File: src/rtl/mips_core_pkg.sv
// Shared core types and widths used by the multiplier writeback path.
package mips_core_pkg;

  localparam int ROB_PTR_W   = 5;
  localparam int GPR_PTR_W   = 6;
  localparam int HILO_PTR_W  = 2;
  localparam int WB_Y_W      = 64;
  localparam int MUL_LATENCY = 3;

  // One writeback result as held in the queue and presented to the arbiter.
  typedef struct packed {
    logic [ROB_PTR_W-1:0]  rob_ptr;
    logic                  gpr_val;
    logic [GPR_PTR_W-1:0]  gpr_ptr;
    logic                  hilo_val;
    logic [HILO_PTR_W-1:0] hilo_ptr;
    logic [WB_Y_W-1:0]     y;
  } wb_entry_t;

endpackage

File: src/rtl/wb_entry_fifo.sv
// DEPTH-entry in-order storage for writeback results: head/tail/count with
// push, pop and flush. A pop and a push in the same cycle are both honoured,
// including when full. Head data reads as zero while empty.
module wb_entry_fifo
  import mips_core_pkg::*;
#(
  parameter int DEPTH = 4
) (
  input  logic                   clk,
  input  logic                   reset,
  input  logic                   flush,
  input  logic                   push,
  input  wb_entry_t              push_data,
  input  logic                   pop,
  output wb_entry_t              head_data,
  output logic [$clog2(DEPTH):0] count,
  output logic                   empty,
  output logic                   full
);

  localparam int PW = $clog2(DEPTH);

  logic [PW-1:0] head;
  logic [PW-1:0] tail;
  wb_entry_t     mem [DEPTH];
  logic          do_push;
  logic          do_pop;

  assign empty   = (count == '0);
  assign full    = (count == (PW+1)'(DEPTH));
  assign do_pop  = pop && !empty;
  assign do_push = push && (!full || do_pop);

  // Pointer and occupancy tracking; flush empties the queue in one edge.
  always_ff @(posedge clk or negedge reset) begin
    if (!reset) begin
      head  <= '0;
      tail  <= '0;
      count <= '0;
    end else if (flush) begin
      head  <= '0;
      tail  <= '0;
      count <= '0;
    end else begin
      if (do_push) tail <= tail + 1'b1;
      if (do_pop)  head <= head + 1'b1;
      if (do_push && !do_pop)      count <= count + 1'b1;
      else if (do_pop && !do_push) count <= count - 1'b1;
    end
  end

  // Entry storage; contents are only observable through the valid head.
  always_ff @(posedge clk) begin
    if (do_push && !flush) mem[tail] <= push_data;
  end

  // Present the head entry, zeroed while empty so idle outputs read 0.
  always_comb begin
    head_data = '0;
    if (!empty) head_data = mem[head];
  end

endmodule

File: src/rtl/mul_wb_queue.sv
// Writeback holding queue behind the fixed-latency multiplier. Captures every
// unkilled completion, drains in order to the writeback arbiter, issues
// credit so captures are never lost, and discards work on ROB flush.
// Optional feature macro: MUL_WB_BYPASS_EN (same-cycle bypass when empty).
module mul_wb_queue
  import mips_core_pkg::*;
#(
  parameter int DEPTH   = 4,
  parameter int MUL_LAT = MUL_LATENCY
) (
  input  logic                  clk,
  input  logic                  reset,
  input  logic                  flush,
  input  logic                  mul_go,
  output logic                  mul_can_issue,
  input  logic                  in_complete,
  input  logic [ROB_PTR_W-1:0]  in_rob_ptr,
  input  logic                  in_gpr_val,
  input  logic [GPR_PTR_W-1:0]  in_gpr_ptr,
  input  logic                  in_hilo_val,
  input  logic [HILO_PTR_W-1:0] in_hilo_ptr,
  input  logic [WB_Y_W-1:0]     in_y,
  output logic                  wb_valid,
  input  logic                  wb_ready,
  output logic [ROB_PTR_W-1:0]  wb_rob_ptr,
  output logic                  wb_gpr_val,
  output logic [GPR_PTR_W-1:0]  wb_gpr_ptr,
  output logic                  wb_hilo_val,
  output logic [HILO_PTR_W-1:0] wb_hilo_ptr,
  output logic [WB_Y_W-1:0]     wb_y,
  output logic                  overflow
);

  localparam int CNT_W = $clog2(DEPTH) + 1;
  localparam int IF_W  = $clog2(MUL_LAT + 1);
  localparam int SUM_W = $clog2(DEPTH + MUL_LAT + 1) + 1;

  logic [MUL_LAT-1:0] go_sr;
  logic [MUL_LAT-1:0] kill_sr;
  logic [IF_W-1:0]    inflight;
  logic               capture;
  wb_entry_t          in_entry;
  wb_entry_t          head_data;
  wb_entry_t          wb_data;
  logic [CNT_W-1:0]   count;
  logic               fifo_empty;
  logic               fifo_full;
  logic               fifo_push;
  logic               fifo_pop;

  assign in_entry = '{rob_ptr: in_rob_ptr, gpr_val: in_gpr_val, gpr_ptr: in_gpr_ptr,
                      hilo_val: in_hilo_val, hilo_ptr: in_hilo_ptr, y: in_y};

  // Slot MUL_LAT-1 of the trackers is the op completing this cycle.
  assign capture = in_complete && !kill_sr[MUL_LAT-1] && !flush;

  // In-flight tracker: one bit per issue cycle; on flush every live slot,
  // including this cycle's go, is tagged killed and ages out with its op.
  always_ff @(posedge clk or negedge reset) begin
    if (!reset) begin
      go_sr   <= '0;
      kill_sr <= '0;
    end else begin
      go_sr <= MUL_LAT'({go_sr, mul_go});
      if (flush) kill_sr <= MUL_LAT'({go_sr, mul_go});
      else       kill_sr <= MUL_LAT'({kill_sr, 1'b0});
    end
  end

  // Count outstanding ops, killed ones included, so credit frees only as they drain.
  always_comb begin
    inflight = '0;
    for (int unsigned i = 0; i < MUL_LAT; i++) begin
      inflight = inflight + IF_W'(go_sr[i]);
    end
  end

  // Credit uses registered occupancy; a pop this cycle returns credit next cycle.
  assign mul_can_issue = (SUM_W'(count) + SUM_W'(inflight)) < SUM_W'(DEPTH);

`ifdef MUL_WB_BYPASS_EN
  // Empty queue forwards an unkilled result straight through; it is only
  // stored if the arbiter does not take it this cycle.
  always_comb begin
    wb_valid  = !fifo_empty || capture;
    wb_data   = fifo_empty ? in_entry : head_data;
    fifo_pop  = !fifo_empty && wb_ready;
    fifo_push = capture && !(fifo_empty && wb_ready);
  end
`else
  // Registered-only path: results appear the cycle after capture.
  always_comb begin
    wb_valid  = !fifo_empty;
    wb_data   = head_data;
    fifo_pop  = !fifo_empty && wb_ready;
    fifo_push = capture;
  end
`endif

  // Fan the presented entry out to the writeback port fields.
  always_comb begin
    wb_rob_ptr  = wb_data.rob_ptr;
    wb_gpr_val  = wb_data.gpr_val;
    wb_gpr_ptr  = wb_data.gpr_ptr;
    wb_hilo_val = wb_data.hilo_val;
    wb_hilo_ptr = wb_data.hilo_ptr;
    wb_y        = wb_data.y;
  end

  // Sticky record of a capture arriving with no room (issue credit broken).
  always_ff @(posedge clk or negedge reset) begin
    if (!reset) begin
      overflow <= 1'b0;
    end else if (fifo_push && fifo_full && !fifo_pop) begin
      overflow <= 1'b1;
    end
  end

  wb_entry_fifo #(
    .DEPTH (DEPTH)
  ) u_fifo (
    .clk       (clk),
    .reset     (reset),
    .flush     (flush),
    .push      (fifo_push),
    .push_data (in_entry),
    .pop       (fifo_pop),
    .head_data (head_data),
    .count     (count),
    .empty     (fifo_empty),
    .full      (fifo_full)
  );

endmodule

File: config.mk
export PLATFORM = asap7
export DESIGN_NAME = mul_wb_queue
export DESIGN_NICKNAME = d
export VERILOG_FILES = /design/src/rtl/mips_core_pkg.sv /design/src/rtl/wb_entry_fifo.sv /design/src/rtl/mul_wb_queue.sv
export SDC_FILE = /design/constraint.sdc
export NUM_CORES = 1
export LEC_CHECK = 0
export ABC_CLOCK_PERIOD_IN_PS = 1068
export BUFFER_PORTS_ARGS = -buffer_cell BUFx2_ASAP7_75t_R
export CORE_UTILIZATION = 65
export CORNER = TC
export CTS_BUF_LIST = BUFx16f_ASAP7_75t_R
export DETAILED_ROUTE_END_ITERATION = 7
export PLACE_DENSITY = 0.88
export SLEW_MARGIN = 10
export SYNTH_ARGS = -nofsm -noshare
export SYNTH_HDL_FRONTEND = slang
export SYNTH_SLANG_ARGS = --single-unit
File: constraint.sdc
# times in ps, capacitances in fF
create_clock -name clk -period 1068 [get_ports clk]
set_input_delay 267 -clock clk [delete_from_list [all_inputs] [get_ports clk]]
set_output_delay 267 -clock clk [all_outputs]
set_load 10 [all_outputs]
File: asap7_excerpts/config.mk
# From asap7/config.mk (excerpt)
# A value set with ?= is a default, which the design's own settings replace.
export DONT_USE_CELLS          = *x1p*_ASAP7* *xp*_ASAP7*
export DONT_USE_CELLS          += SDF* ICG*
export IO_PLACER_H             ?= M4
export IO_PLACER_V             ?= M5
export MIN_ROUTING_LAYER       ?= M2
export MIN_CLK_ROUTING_LAYER   ?= M4
export MAX_ROUTING_LAYER       ?= M7
File: asap7_excerpts/tech.lef
# From asap7/lef/asap7_tech_1x_201209.lef (excerpt)
LAYER M2
  TYPE ROUTING ;
  DIRECTION HORIZONTAL ;
  WIDTH 0.018 ;
  PITCH 0.045 0.036 ;
END M2
LAYER M3
  TYPE ROUTING ;
  DIRECTION VERTICAL ;
  PITCH 0.036 ;
  WIDTH 0.018 ;
END M3
LAYER M4
  TYPE ROUTING ;
  DIRECTION HORIZONTAL ;
  PITCH 0.048 ;
  WIDTH 0.024 ;
END M4
LAYER M5
  TYPE ROUTING ;
  DIRECTION VERTICAL ;
  PITCH 0.048 ;
  WIDTH 0.024 ;
END M5
LAYER M6
  TYPE ROUTING ;
  DIRECTION HORIZONTAL ;
  PITCH 0.064 ;
  WIDTH 0.032 ;
END M6
LAYER M7
  TYPE ROUTING ;
  DIRECTION VERTICAL ;
  PITCH 0.064 ;
  WIDTH 0.032 ;
  TYPE ROUTING ;
  DIRECTION VERTICAL ;
END M7
# From asap7/lef/asap7sc7p5t_28_R_1x_220121a.lef (excerpt)
SITE asap7sc7p5t
  CLASS CORE ;
  SIZE 0.054 BY 0.270 ;
END asap7sc7p5t
File: asap7_excerpts/setRC.tcl
# From asap7/setRC.tcl (excerpt)
# kohm/um and fF/um, for estimates until the routed wires are extracted.
set_layer_rc -layer M2 -resistance 4.62311E-02 -capacitance 1.84542E-01
set_layer_rc -layer M3 -resistance 3.63251E-02 -capacitance 1.53955E-01
set_layer_rc -layer M4 -resistance 2.03083E-02 -capacitance 1.89434E-01
set_layer_rc -layer M5 -resistance 1.93005E-02 -capacitance 1.71593E-01
set_layer_rc -layer M6 -resistance 1.18619E-02 -capacitance 1.76146E-01
set_layer_rc -layer M7 -resistance 1.25311E-02 -capacitance 1.47030E-01
set_wire_rc -signal -resistance 3.23151E-02 -capacitance 1.73323E-01
set_wire_rc -clock -resistance 5.13971E-02 -capacitance 1.44549E-01
File: asap7_excerpts/cells.lib
/* Excerpt of the cell library that the flow read, with its values unchanged. Cells: for some kinds
   of gate, the type with the most instances after synthesis of the first run. Some cells of the
   worst setup path after layout of the first run are included. Some of that path's arcs have their
   delay table, in full. All files have the units and conditions of the first. Other cells,
   attributes and tables are omitted. */
/* asap7/lib/NLDM/asap7sc7p5t_AO_RVT_TT_nldm_211120.lib.gz */
library (asap7sc7p5t_AO_RVT_TT_nldm_211120) {
  delay_model : table_lookup;
  capacitive_load_unit (1,ff);
  leakage_power_unit : "1pW";
  time_unit : "1ps";
  voltage_unit : "1V";
  nom_temperature : 25;
  nom_voltage : 0.7;
  operating_conditions (PVT_0P7V_25C) {
    process : 1;
    temperature : 25;
    voltage : 0.7;
  }
  cell (AO21x1_ASAP7_75t_R) {
    area : 0.08748;
    leakage_power () {
      value : 121.333;
    }
    pin (Y) {
      direction : output;
      function : "(A1 * A2) + (B)";
    }
    pin (A1) {
      direction : input;
      capacitance : 0.556025;
    }
    pin (A2) {
      direction : input;
      capacitance : 0.57002;
    }
    pin (B) {
      direction : input;
      capacitance : 0.570737;
    }
  }
}
/* asap7/lib/NLDM/asap7sc7p5t_INVBUF_RVT_TT_nldm_220122.lib.gz */
library (asap7sc7p5t_INVBUF_RVT_TT_nldm_211120) {
  lu_table_template (delay_template_7x7_x1) {
    variable_1 : input_net_transition;
    variable_2 : total_output_net_capacitance;
  }
  cell (BUFx2_ASAP7_75t_R) {
    area : 0.0729;
    leakage_power () {
      value : 136.426;
    }
    pin (Y) {
      direction : output;
      function : "A";
    }
    pin (A) {
      direction : input;
      capacitance : 0.534279;
    }
  }
  cell (BUFx3_ASAP7_75t_R) {
    area : 0.08748;
    pin (Y) {
      direction : output;
      function : "A";
      timing () {
        related_pin : "A";
        timing_sense : positive_unate;
        timing_type : combinational;
        cell_rise (delay_template_7x7_x1) {
          index_1 ("5, 10, 20, 40, 80, 160, 320");
          index_2 ("1.44, 2.88, 5.76, 11.52, 23.04, 46.08, 92.16");
          values ( \
            "15.3359, 17.743, 21.9643, 29.8402, 45.2127, 75.7325, 136.685", \
            "17.108, 19.5031, 23.7218, 31.6066, 46.9681, 77.5072, 138.462", \
            "20.3993, 22.7706, 26.961, 34.7612, 50.1283, 80.6707, 141.619", \
            "25.6271, 28.069, 32.3295, 40.228, 55.5787, 85.9752, 146.954", \
            "32.6833, 35.2581, 39.5581, 47.4627, 62.842, 93.3083, 154.336", \
            "41.9449, 44.8229, 49.3642, 57.2867, 72.6131, 103.187, 164.469", \
            "53.6869, 56.99, 62.0785, 70.2437, 85.4655, 115.86, 176.886" \
          );
        }
      }
    }
    pin (A) {
      direction : input;
      capacitance : 0.62959;
    }
  }
  cell (INVx1_ASAP7_75t_R) {
    area : 0.04374;
    leakage_power () {
      value : 51.1588;
    }
    pin (Y) {
      direction : output;
      function : "!A";
    }
    pin (A) {
      direction : input;
      capacitance : 0.619928;
    }
  }
}
/* asap7/lib/NLDM/asap7sc7p5t_SEQ_RVT_TT_nldm_220123.lib */
library (asap7sc7p5t_SEQ_RVT_TT_nldm_220123) {
  lu_table_template (delay_template_7x7) {
    variable_1 : input_net_transition;
    variable_2 : total_output_net_capacitance;
  }
  cell (DFFASRHQNx1_ASAP7_75t_R) {
    area : 0.37908;
    pin (QN) {
      direction : output;
      function : "IQN";
      timing () {
        related_pin : "CLK";
        timing_sense : non_unate;
        timing_type : rising_edge;
        cell_fall (delay_template_7x7) {
          index_1 ("5, 10, 20, 40, 80, 160, 320");
          index_2 ("0.72, 1.44, 2.88, 5.76, 11.52, 23.04, 46.08");
          values ( \
            "52.3163, 58.133, 67.2161, 80.6453, 102.26, 141.037, 216.121", \
            "54.0278, 59.8579, 68.9454, 82.3745, 103.994, 142.767, 217.848", \
            "57.3852, 63.2169, 72.3062, 85.7377, 107.359, 146.133, 221.215", \
            "63.0432, 68.8819, 77.9739, 91.4094, 113.046, 151.79, 226.828", \
            "71.2421, 77.1001, 86.1947, 99.6339, 121.274, 160.028, 235.072", \
            "82.509, 88.3227, 97.4044, 110.844, 132.466, 171.227, 246.26", \
            "97.6352, 103.419, 112.47, 125.896, 147.549, 186.348, 261.403" \
          );
        }
      }
    }
    pin (CLK) {
      direction : input;
      capacitance : 0.462899;
    }
    pin (D) {
      direction : input;
      capacitance : 0.561679;
    }
    pin (RESETN) {
      direction : input;
      capacitance : 0.73979;
    }
    pin (SETN) {
      direction : input;
      capacitance : 1.07945;
    }
    ff (IQN,IQNN) {
      clear : "!SETN";
      clocked_on : "CLK";
      next_state : "!D";
      preset : "!RESETN";
    }
  }
  cell (DFFHQNx1_ASAP7_75t_R) {
    area : 0.2916;
    leakage_power () {
      value : 229.737;
    }
    pin (QN) {
      direction : output;
      function : "IQN";
    }
    pin (CLK) {
      direction : input;
      capacitance : 0.474736;
    }
    pin (D) {
      direction : input;
      capacitance : 0.558822;
    }
    ff (IQN,IQNN) {
      clocked_on : "CLK";
      next_state : "!D";
    }
  }
}
/* asap7/lib/NLDM/asap7sc7p5t_SIMPLE_RVT_TT_nldm_211120.lib.gz */
library (asap7sc7p5t_SIMPLE_RVT_TT_nldm_211120) {
  cell (AND4x1_ASAP7_75t_R) {
    area : 0.10206;
    leakage_power () {
      value : 92.1278;
    }
    pin (Y) {
      direction : output;
      function : "(A * B * C * D)";
    }
    pin (A) {
      direction : input;
      capacitance : 0.59462;
    }
    pin (B) {
      direction : input;
      capacitance : 0.552521;
    }
    pin (C) {
      direction : input;
      capacitance : 0.549304;
    }
    pin (D) {
      direction : input;
      capacitance : 0.567779;
    }
  }
}
; ---- The excerpt's cells in the synthesized netlist of the first run
[synth_cells_by_type]
columns = lib_cell, n, total_area_um2
row1 = INVx1, 325, 14.216
row2 = DFFHQNx1, 316, 92.146
row3 = AND4x1, 238, 24.290
row4 = AO21x1, 236, 20.645
row5 = BUFx2, 189, 13.778
row6 = DFFASRHQNx1, 14, 5.307
row7 = BUFx3, 10, 0.875
row8 = other types (25), 607, 63.263
row9 = all cells, 1935, 234.519

; ---- Worst setup path after layout of the first run, arc by arc
; Loads are pin plus wire capacitance. Wire resistance can move a delay away from a plain table lookup.
[layout_launch]
path_kind = register -> output
launch_clock_arrival_ps = 71.9
[layout_arcs]
columns = lib_cell, arc, edges, input_wire_delay_ps, in_slew_ps, fanout, load_cap_fF, cell_delay_ps, t_out_ps
row1 = DFFASRHQNx1, CLK->QN, rise->fall, 0.0, 17.7, 6, 6.79, 88.7, 160.5
row2 = NAND3x1, A->Y, fall->rise, 0.5, 65.0, 26, 21.85, 111.1, 272.1
row3 = BUFx3, A->Y, rise->rise, 1.3, 219.0, 59, 46.51, 98.3, 371.7
row4 = OA21x2, B->Y, rise->rise, 27.5, 174.8, 1, 0.82, 43.2, 442.3
row5 = BUFx2, A->Y, rise->rise, 0.1, 13.2, 1, 10.28, 37.6, 480.0
[layout_capture]
arrival_ps = 481.4
t_required_ps = 801.0
slack_ps = 319.6

==> results.yml, run 1 <==
run_status:
  status: "complete, but fails checks"
  violations: "max-slew violations"
yosys:
  syn_avg_cell_area_um2: 0.121
  synth_area_um2: 235
  syn_inst: 1935
  seq_area_frac_synth_pct: 41.6
  ys_warn_count: 1
  synthDistinctLibCells: 32
  synth_seq_cells: 330
layout:
  layout_commonest_cell: "INVx1"
  final_net_count: 2041
  num-fill-cells: 1889
  drive_gt1_share_pct: 28.5
  mostFrequentLayoutCells: "INVx1, DFFHQNx1, AND4x1, AO21x1, BUFx2"
  num_antenna_cells: 0
  seq_area_um2: 97.5
  final_area_um2: 247
  area_growth_pct: 5.44
  multi_input_area_um2: 107
sta:
  fin_crit_sh_pct: 70.1
  finClkSkew_ps: 6.07
  tightest_slew_ps: 495
  rsz0062_at_grt: "no"
  finalSetupTns_ps: 0
  fmax_ghz: 1.34
  min_period_ps: 748
  slew_headroom_pct: -54.6
  setup_viol: 0
  hold_viol: 0
  maxSlewViolCount: 107
setup_path:
  critPathCaptureType: "output port"
  cp.arrival_ps: 481
  startpoint_type: "flop"
  crit_fanout: 59
  path_class: "flop to output port"
  reg2reg_depth: 5
  critical_path_required_ps: 801
clock_network:
  cts_tree: "done"
  clk_latency_ps: 72
  postCtsSetupBuffers: 0
  cts_root_buffer: "BUFx16f"
  ctsHoldBuffers: 0
  post_cts_resized: 0
  cts_buffers: 18
  cts_sinks: 330
  clkTransAtPathRegs_ps: 18
  cts_buffer_depth: 3
  htree_levels: 1
global_route:
  overflow: 0
  grt_usage_pct: 13.2
  grt_pass1_wl_mm: 7.72
  grt_pass1_vias: 15822
  grt_max_degree: 240
route:
  wl_m3_mm: 2.45
  dr.pass1.iters: 4
  wl_m4_um: 665
  m2Wirelength_mm: 1.73
  vias_per_cell: 8.30
  wl_mm: 4.96
  drt_iter0_markers: 635
  post-route-drc-count: 0
  top_layer: "M5"
  vias: 17479
  ant_nets: 0
  routedWlPerCell_um: 2.35
pwr:
  switchingPower_w: 0.000576
  p_int_w: 0.000865
  swShare_pct: 40.0
  powerDensity_mw_per_mm2: 5830
  worst_ir_drop_vdd_mv: 2.19
  clkPwrFrac_pct: 17.4
  sequentialPowerShare_pct: 36.0
  p_comb_share_pct: 46.5
  p_leak_nw: 230
floorplanning:
  core-area_um2: 358
  die-area_um2: 441
  io_pins: 167
  rows: 70
  fp.dieW_um: 21.0
  dieHeight_um: 21.0
  initial_core_util_pct: 65.5
placed_design:
  gp_congestion: 0.541
  dp_hpwl_mm: 2.72
  placement.io_buffers: 166
  placedInstanceArea_um2: 238
worst_hold_path:
  min_path_cells: 1
  hp-class: "flop to flop"
job:
  maxCapViolCount: 0
## synth_stat cells
library cell,number,area share (%)
INVx1,325,6.1
DFFHQNx1,316,39
AND4x1,238,10
AO21x1,236,8.8
BUFx2,189,5.9
NAND2x1,162,6.0
OA211x2,160,8.0
OA21x2,160,7.0
OR4x1,79,3.4
DFFASRHQNx1,14,2.3
BUFx3,10,0.37
AND2x2,7,0.26
AOI21x1,6,0.30
AND3x1,4,0.15
BUFx6f,4,0.25
OR3x1,3,0.11
XNOR2x2,3,0.21
BUFx12f,2,0.22
FAx1,2,0.17
NOR3x1,2,0.14
OR2x2,2,0.075
AO211x2,1,0.099
AOI211x1,1,0.075
AOI221x1,1,0.087
MAJx2,1,0.056
NAND2x2,1,0.062
NAND3x1,1,0.068
NOR2x2,1,0.062
OA33x2,1,0.062
OAI21x1,1,0.050
OR5x1,1,0.050
TIEHIx1,1,0.019
## kinds of logic (layout without fill, tap and decap cells)
kind of cell | after synthesis | in the layout | share of synthesized area [%]
other | 1 | 14 | 0.0187
and+or+nand+nor | 501 | 501 | 20.8
AOI/OAI and AO/OA | 567 | 567 | 24.4
xor gates and xnor gates | 3 | 3 | 0.205
buffers and inverters | 530 | 547 | 12.8
DFF | 330 | 330 | 41.6
adders and majority gates | 3 | 3 | 0.230
## registers in the layout, indices dropped and copies added (netlist names)
signal,flops
kill_sr,3
u_fifo.head,2
u_fifo.mem,316
u_fifo.count,3
overflow,1
u_fifo.tail,2
go_sr,3
## stage by stage
step	power, W	instances	setup WS, ps	util (%)	hold slack [ps]
floorplan	0.00110	1948	519	-	52.3
global placement	0.00119	2066	413	66.3	53.5
detailed placement	0.00119	2066	409	66.3	54.2
CTS	0.00144	2097	327	68.2	54.2
global route	0.00148	2105	311	69.0	55.9
finish	0.00144	2105	320	69.0	53.7
## critical path, stage by stage, from the launching register on
cell and delay [ps]:
DFFASRHQNx1 89, NAND3x1 111, BUFx3 98, OA21x2 43
BUFx2 38
## power by group through the flow
stage	Combinational, W	Sequential (W)	Clock (W)
finish	0.000670	0.000519	0.000251
global route	0.000692	0.000522	0.000262
CTS	0.000664	0.000520	0.000252
detailed placement	0.000662	0.000532	0
global placement	0.000657	0.000531	0
floorplan	0.000574	0.000528	0
## metal layers
layer	up-vias	track usage, %
M3	1343	27.3
M6	0	0
M2	9322	31.5
M7	-	0
M5	0	2.23
M1	6685	-
M4	129	3.05
## final cells by class
| type | instances | share of cell area (%) |
|---|---|---|
| inverters | 325 | 5.77 |
| tie cells | 14 | 0.248 |
| repair buffers | 191 | 6.89 |
| clock inverters | 12 | 0.283 |
| flip-flops and latches | 330 | 39.4 |
| well taps | 140 | 1.65 |
| clock buffers | 19 | 2.46 |
| multi-input cells | 1074 | 43.3 |
## worst paths after layout
path / start / to / slack (ps)
setup / recovery: u_fifo.count[2]$_DFFE_PN0P_ / wb_y[56] / 320
hold / removal: u_fifo.mem[0][63]$_DFFE_PP_ / u_fifo.mem[0][63]$_DFFE_PP_ / 54
setup reg to reg: u_fifo.tail[1]$_DFFE_PN0P_ / u_fifo.mem[3][3]$_DFFE_PP_ / 554
hold reg to reg: u_fifo.mem[0][63]$_DFFE_PP_ / u_fifo.mem[0][63]$_DFFE_PP_ / 54
max in group asynchronous: reset / u_fifo.head[0]$_DFFE_PN0P_ / 850
min in group asynchronous: reset / overflow$_DFFE_PN0P_ / 197
Power figures use the tool's default switching activity.
==> inputs of run 2 (changes only) <==
--- a/config.mk
+++ b/config.mk
@@ -5,13 +5,13 @@
 export SDC_FILE = /design/constraint.sdc
 export NUM_CORES = 1
 export LEC_CHECK = 0
-export ABC_CLOCK_PERIOD_IN_PS = 1068
+export ABC_CLOCK_PERIOD_IN_PS = 655
 export BUFFER_PORTS_ARGS = -buffer_cell BUFx2_ASAP7_75t_R
-export CORE_UTILIZATION = 65
+export CORE_UTILIZATION = 54
 export CORNER = TC
 export CTS_BUF_LIST = BUFx16f_ASAP7_75t_R
 export DETAILED_ROUTE_END_ITERATION = 7
-export PLACE_DENSITY = 0.88
+export PLACE_DENSITY = 0.78
 export SLEW_MARGIN = 10
 export SYNTH_ARGS = -nofsm -noshare
 export SYNTH_HDL_FRONTEND = slang
==> constraint.sdc (replaced) <==
# times in ps, capacitances in fF
create_clock -name clk -period 655 [get_ports clk]
set_input_delay 163.75 -clock clk [delete_from_list [all_inputs] [get_ports clk]]
set_output_delay 163.75 -clock clk [all_outputs]
set_load 10 [all_outputs]
==> run 2 against run 1 <==
The run now ends clean. Non-clock buffer count did not move. Hold slack got worse by 1.5 ps. Worst setup slack got worse by 270 ps. Die area rose by 18%. Utilization fell by 11 points. Final cell count rose by 0.62%. Register-to-register slack got worse by 280 ps. Combinational power rose by 64%. Critical endpoint is now wb_gpr_val. Highest routed layer unchanged.
==> results.yml, run 2 (synthesis gave the netlist of run 1 again) <==
pwr:
  worst_ir_drop_vdd_mv: 4.39
  sequentialPowerShare_pct: 35.6
  switchingPower_w: 0.000952
  swShare_pct: 40.1
  p_comb_share_pct: 46.4
  clkPwrFrac_pct: 18.0
  powerDensity_mw_per_mm2: 9590
  p_leak_nw: 230
  p_int_w: 0.00142
clock_network:
  ctsHoldBuffers: 0
  postCtsSetupBuffers: 0
  clk_latency_ps: 70
  htree_levels: 1
  cts_sinks: 330
  clkTransAtPathRegs_ps: 17
  cts_buffer_depth: 3
  cts_buffers: 19
  cts_root_buffer: "BUFx16f"
  cts_tree: "done"
  post_cts_resized: 0
floorplanning:
  io_pins: 167
  fp.dieW_um: 22.8
  rows: 76
  core-area_um2: 427
  die-area_um2: 522
  dieHeight_um: 22.8
  initial_core_util_pct: 55.0
global_route:
  grt_pass1_vias: 15450
  grt_pass1_wl_mm: 8.19
  grt_usage_pct: 11.7
  grt.busiest_layer: "M2"
  grt_max_degree: 240
  use_m4_pct: 2.57
  overflow: 0
  m2_usage_pct: 29.0
  globalRoutem3Util_pct: 23.4
setup_path:
  cpLargestDelayFamily: "buffers and inverters"
  critical-path-max-stage-delay_ps: 75
  critPathBufInv: 2
  startpoint_type: "flop"
  cp.arrival_ps: 440
  crit_fanout: 214
  cpMaxStageDelayCell: "DFFASRHQNx1"
  critical_path_required_ps: 491
  path_class: "flop to output port"
  crit_start: "u_fifo.head[0]$_DFFE_PN0P_"
  critPathCaptureType: "output port"
  cp_cell_sequence: "BUFx24 > NAND2x1 > OA211x2 > OA21x2 > BUFx2"
  r2r_start: "u_fifo.count[2]$_DFFE_PN0P_"
sta:
  maxSlewViolCount: 0
  fin_crit_sh_pct: 92.2
  slew_headroom_pct: 2.37
  min_period_ps: 604
  rsz0062_at_grt: "no"
  setup_viol: 0
  fmax_ghz: 1.66
  finClkSkew_ps: 5.55
  finalSetupTns_ps: 0
  hold_viol: 0
  tightest_slew_ps: 312
route:
  routedWlPerCell_um: 2.51
  wl_mm: 5.32
  dr.pass1.iters: 4
  post-route-drc-count: 0
  ant_nets: 0
  vias: 17501
  drt_iter0_markers: 435
  vias_per_cell: 8.26
placed_design:
  gp_congestion: 0.547
  placement.io_buffers: 166
  dp_hpwl_mm: 2.72
  placedInstanceArea_um2: 239
worst_hold_path:
  hp-class: "flop to flop"
  hold_start: "go_sr[1]$_DFF_PN0_"
layout:
  mostFrequentLayoutCells: "INVx1, DFFHQNx1, AND4x1, AO21x1, BUFx2"
  area_growth_pct: 5.61
  drive_gt1_share_pct: 28.5
  largest-register: "u_fifo.mem"
  largest_reg_flops: 316
  num_antenna_cells: 0
  multi_input_area_um2: 107
  seq_area_um2: 97.5
  num-fill-cells: 2200
  final_net_count: 2042
  final_area_um2: 248
  layout_commonest_cell: "INVx1"
job:
  maxCapViolCount: 0
run_status:
  status: "completed"
-- run 2: cell count changes in the layout (fill, tap and decap cells not counted) --
| cell | previous run | this run |
|---|---|---|
| BUFx16f | 19 | 20 |
| INVx2 | 11 | 8 |
| BUFx24 | 6 | 5 |
| BUFx3 | 11 | 15 |
| INVx1 | 324 | 325 |
| BUFx6f | 5 | 2 |
| CKINVDCx5p33 | 0 | 1 |
| INVx3 | 2 | 3 |
-- run 2: layer usage --
| layer | up-vias | wire [um] |
|---|---|---|
| M1 | 6687 | - |
| M2 | 9526 | 2050 |
| M3 | 1163 | 2530 |
| M4 | 125 | 596 |
| M5 | 0 | 141 |
| M6 | 0 | 0 |
| M7 | - | 0 |
-- run 2: through the flow --
step	cells	setup WS, ps	utilization (%)	hold slack [ps]	power, W
floorplan	1948	210	-	52.3	0.00180
global placement	2082	171	55.9	53.6	0.00195
detailed placement	2082	168	55.9	54.0	0.00196
CTS	2114	87.5	57.6	52.9	0.00237
global route	2118	66.4	58.1	55.4	0.00244
finish	2118	50.8	58.1	52.2	0.00238
-- run 2: cell type report --
class / count / share of cell area, %
clock buffers: 20 / 2.59
clock inverters: 12 / 0.383
inverters: 325 / 5.76
tie cells: 14 / 0.247
flip-flops and latches: 330 / 39.3
multi-input cells: 1074 / 43.2
repair buffers: 191 / 6.66
well taps: 152 / 1.79
-- run 2: power by group through the flow --
stage	registers, W	logic, W	clock network [W]
floorplan	0.000860	0.000936	0
global placement	0.000867	0.00109	0
detailed placement	0.000868	0.00109	0
CTS	0.000848	0.00109	0.000429
global route	0.000852	0.00114	0.000447
finish	0.000847	0.00110	0.000428
-- run 2: path summary, 6_finish.rpt --
kind                       depth (start not counted)  slack [ps]                     endpoint
max                                                5          51                   wb_gpr_val
min                                                1          52           go_sr[2]$_DFF_PN0_
max reg2reg                                        8         278  u_fifo.count[1]$_DFFE_PN0P_
min reg2reg                                        1          52           go_sr[2]$_DFF_PN0_
max in group asynchronous                          1         536   u_fifo.tail[0]$_DFFE_PN0P_
min in group asynchronous                          1          97         overflow$_DFFE_PN0P_
==> inputs of run 3 (changes only) <==
--- a/config.mk
+++ b/config.mk
@@ -6,7 +6,8 @@
 export NUM_CORES = 1
 export LEC_CHECK = 0
 export ABC_CLOCK_PERIOD_IN_PS = 655
-export BUFFER_PORTS_ARGS = -buffer_cell BUFx2_ASAP7_75t_R
+export BUFFER_PORTS_ARGS = -buffer_cell BUFx4_ASAP7_75t_R
+export CORE_MARGIN = 1
 export CORE_UTILIZATION = 54
 export CORNER = TC
 export CTS_BUF_LIST = BUFx16f_ASAP7_75t_R
==> run 3 against run 2 <==
Final cell count grew 0.24%. Combinational power grew 5%. Flip-flop and latch count is the same.
==> results.yml, run 3 (synthesis gave the netlist of run 1 again) <==
route:
  wl_mm: 5.32
  dr.pass1.iters: 4
  post-route-drc-count: 0
  drt_iter0_markers: 445
  ant_nets: 0
  vias: 17522
  routedWlPerCell_um: 2.50
  vias_per_cell: 8.25
layout:
  area_growth_pct: 8.09
  mostFrequentLayoutCells: "INVx1, DFFHQNx1, AND4x1, AO21x1, BUFx4"
  num_antenna_cells: 0
  drive_gt1_share_pct: 28.6
  final_area_um2: 253
  layout_commonest_cell: "INVx1"
  largest-register: "u_fifo.mem"
  final_util_pct: 59.4
  largest_reg_flops: 316
  final_net_count: 2047
placed_design:
  dp_hpwl_mm: 2.84
  placedInstanceArea_um2: 243
  gp_congestion: 0.539
  placement.io_buffers: 166
global_route:
  grt_pass1_wl_mm: 8.29
  grt_max_degree: 240
  overflow: 0
  grt_usage_pct: 11.8
  grt_pass1_vias: 15803
sta:
  fin_crit_sh_pct: 86.2
  slew_headroom_pct: 9.02
  min_period_ps: 564
  setup_viol: 0
  whs_ps: 54.0
  rsz0062_at_grt: "no"
  finClkSkew_ps: 7.97
  maxSlewViolCount: 0
  hold_viol: 0
  finalSetupTns_ps: 0
  tightest_slew_ps: 291
  fmax_ghz: 1.77
pwr:
  p_total_w: 0.00245
  p_leak_nw: 243
  powerDensity_mw_per_mm2: 9650
  worst_ir_drop_vdd_mv: 3.73
clock_network:
  cts_tree: "done"
  clk_latency_ps: 73
  ctsHoldBuffers: 0
  postCtsSetupBuffers: 0
  cts_buffer_depth: 3
  clkTransAtPathRegs_ps: 18
  htree_levels: 1
  cts_buffers: 19
  cts_sinks: 330
  cts_root_buffer: "BUFx16f"
  post_cts_resized: 0
floorplanning:
  fp.dieW_um: 22.8
  io_pins: 167
  core-area_um2: 427
  die-area_um2: 522
  initial_core_util_pct: 55.0
  dieHeight_um: 22.8
  rows: 76
setup_path:
  critical_path_required_ps: 491
  startpoint_type: "flop"
  crit_fanout: 46
  critPathCaptureType: "output port"
  cp.arrival_ps: 401
  worst-r2r-setup-slack_ps: 169
  path_class: "flop to output port"
job:
  maxCapViolCount: 0
worst_hold_path:
  hp-class: "flop to flop"
run_status:
  status: "completed"
-- run 3: cell count changes in the layout (fill, tap and decap cells not counted), moves of 2 or more --
cell and delta:
BUFx6f +2, BUFx3 +2, BUFx4 +166, BUFx2 -166
-- run 3: report_power, final --
| part | total [W] | switching (W) | internal, W |
|---|---|---|---|
| clock network | 0.000440 | 0.000214 | 0.000226 |
| registers | 0.000848 | 0.0000610 | 0.000786 |
| logic | 0.00116 | 0.000682 | 0.000478 |
| total | 0.00245 | 0.000957 | 0.00149 |
-- run 3: final cells by class --
cell class	count	area [um2]
repair buffers	196	22.2
flip-flops and latches	330	97.5
clock inverters	11	0.685
tie cells	14	0.612
fillers	2208	173
clock buffers	21	6.74
inverters	325	14.3
well taps	152	4.43
multi-input cells	1074	107
-- run 3: worst paths after layout --
| check | from | to | cells after the start |
|---|---|---|---|
| setup / recovery | u_fifo.head[1]$_DFFE_PN0P_ | wb_y[29] | 5 |
| hold reg to reg | u_fifo.mem[0][63]$_DFFE_PP_ | u_fifo.mem[0][63]$_DFFE_PP_ | 1 |
| hold / removal | u_fifo.mem[0][63]$_DFFE_PP_ | u_fifo.mem[0][63]$_DFFE_PP_ | 1 |
| setup reg to reg | u_fifo.tail[0]$_DFFE_PN0P_ | u_fifo.mem[1][22]$_DFFE_PP_ | 5 |
| max in group asynchronous | reset | u_fifo.count[2]$_DFFE_PN0P_ | 1 |
| min in group asynchronous | reset | go_sr[1]$_DFF_PN0_ | 1 |
-- run 3: per-layer routing --
metal	routed length (um)	global-route usage (%)	part of all wire [%]	vias to the layer above
M1	-	-	-	6697
M5	105	1.73	2.0	0
M6	0	0	0	0
M2	2050	29.5	39	9493
M3	2560	23.8	48	1211
M4	605	2.49	11	121
M7	0	0	0	-
-- run 3: critical path, stage by stage (launching register included) --
cell and delay [ps]:
DFFASRHQNx1 63, INVx2 50, BUFx3 72, OA211x2 66
OA21x2 25, BUFx4 36
-- run 3: per-stage QoR --
stage	instances	worst slack, ps
2_1_floorplan	1948	210
3_3_place_gp	2085	140
3_5_place_dp	2085	141
4_1_cts	2117	91.6
5_1_grt	2123	79.2
6_report	2123	90.7
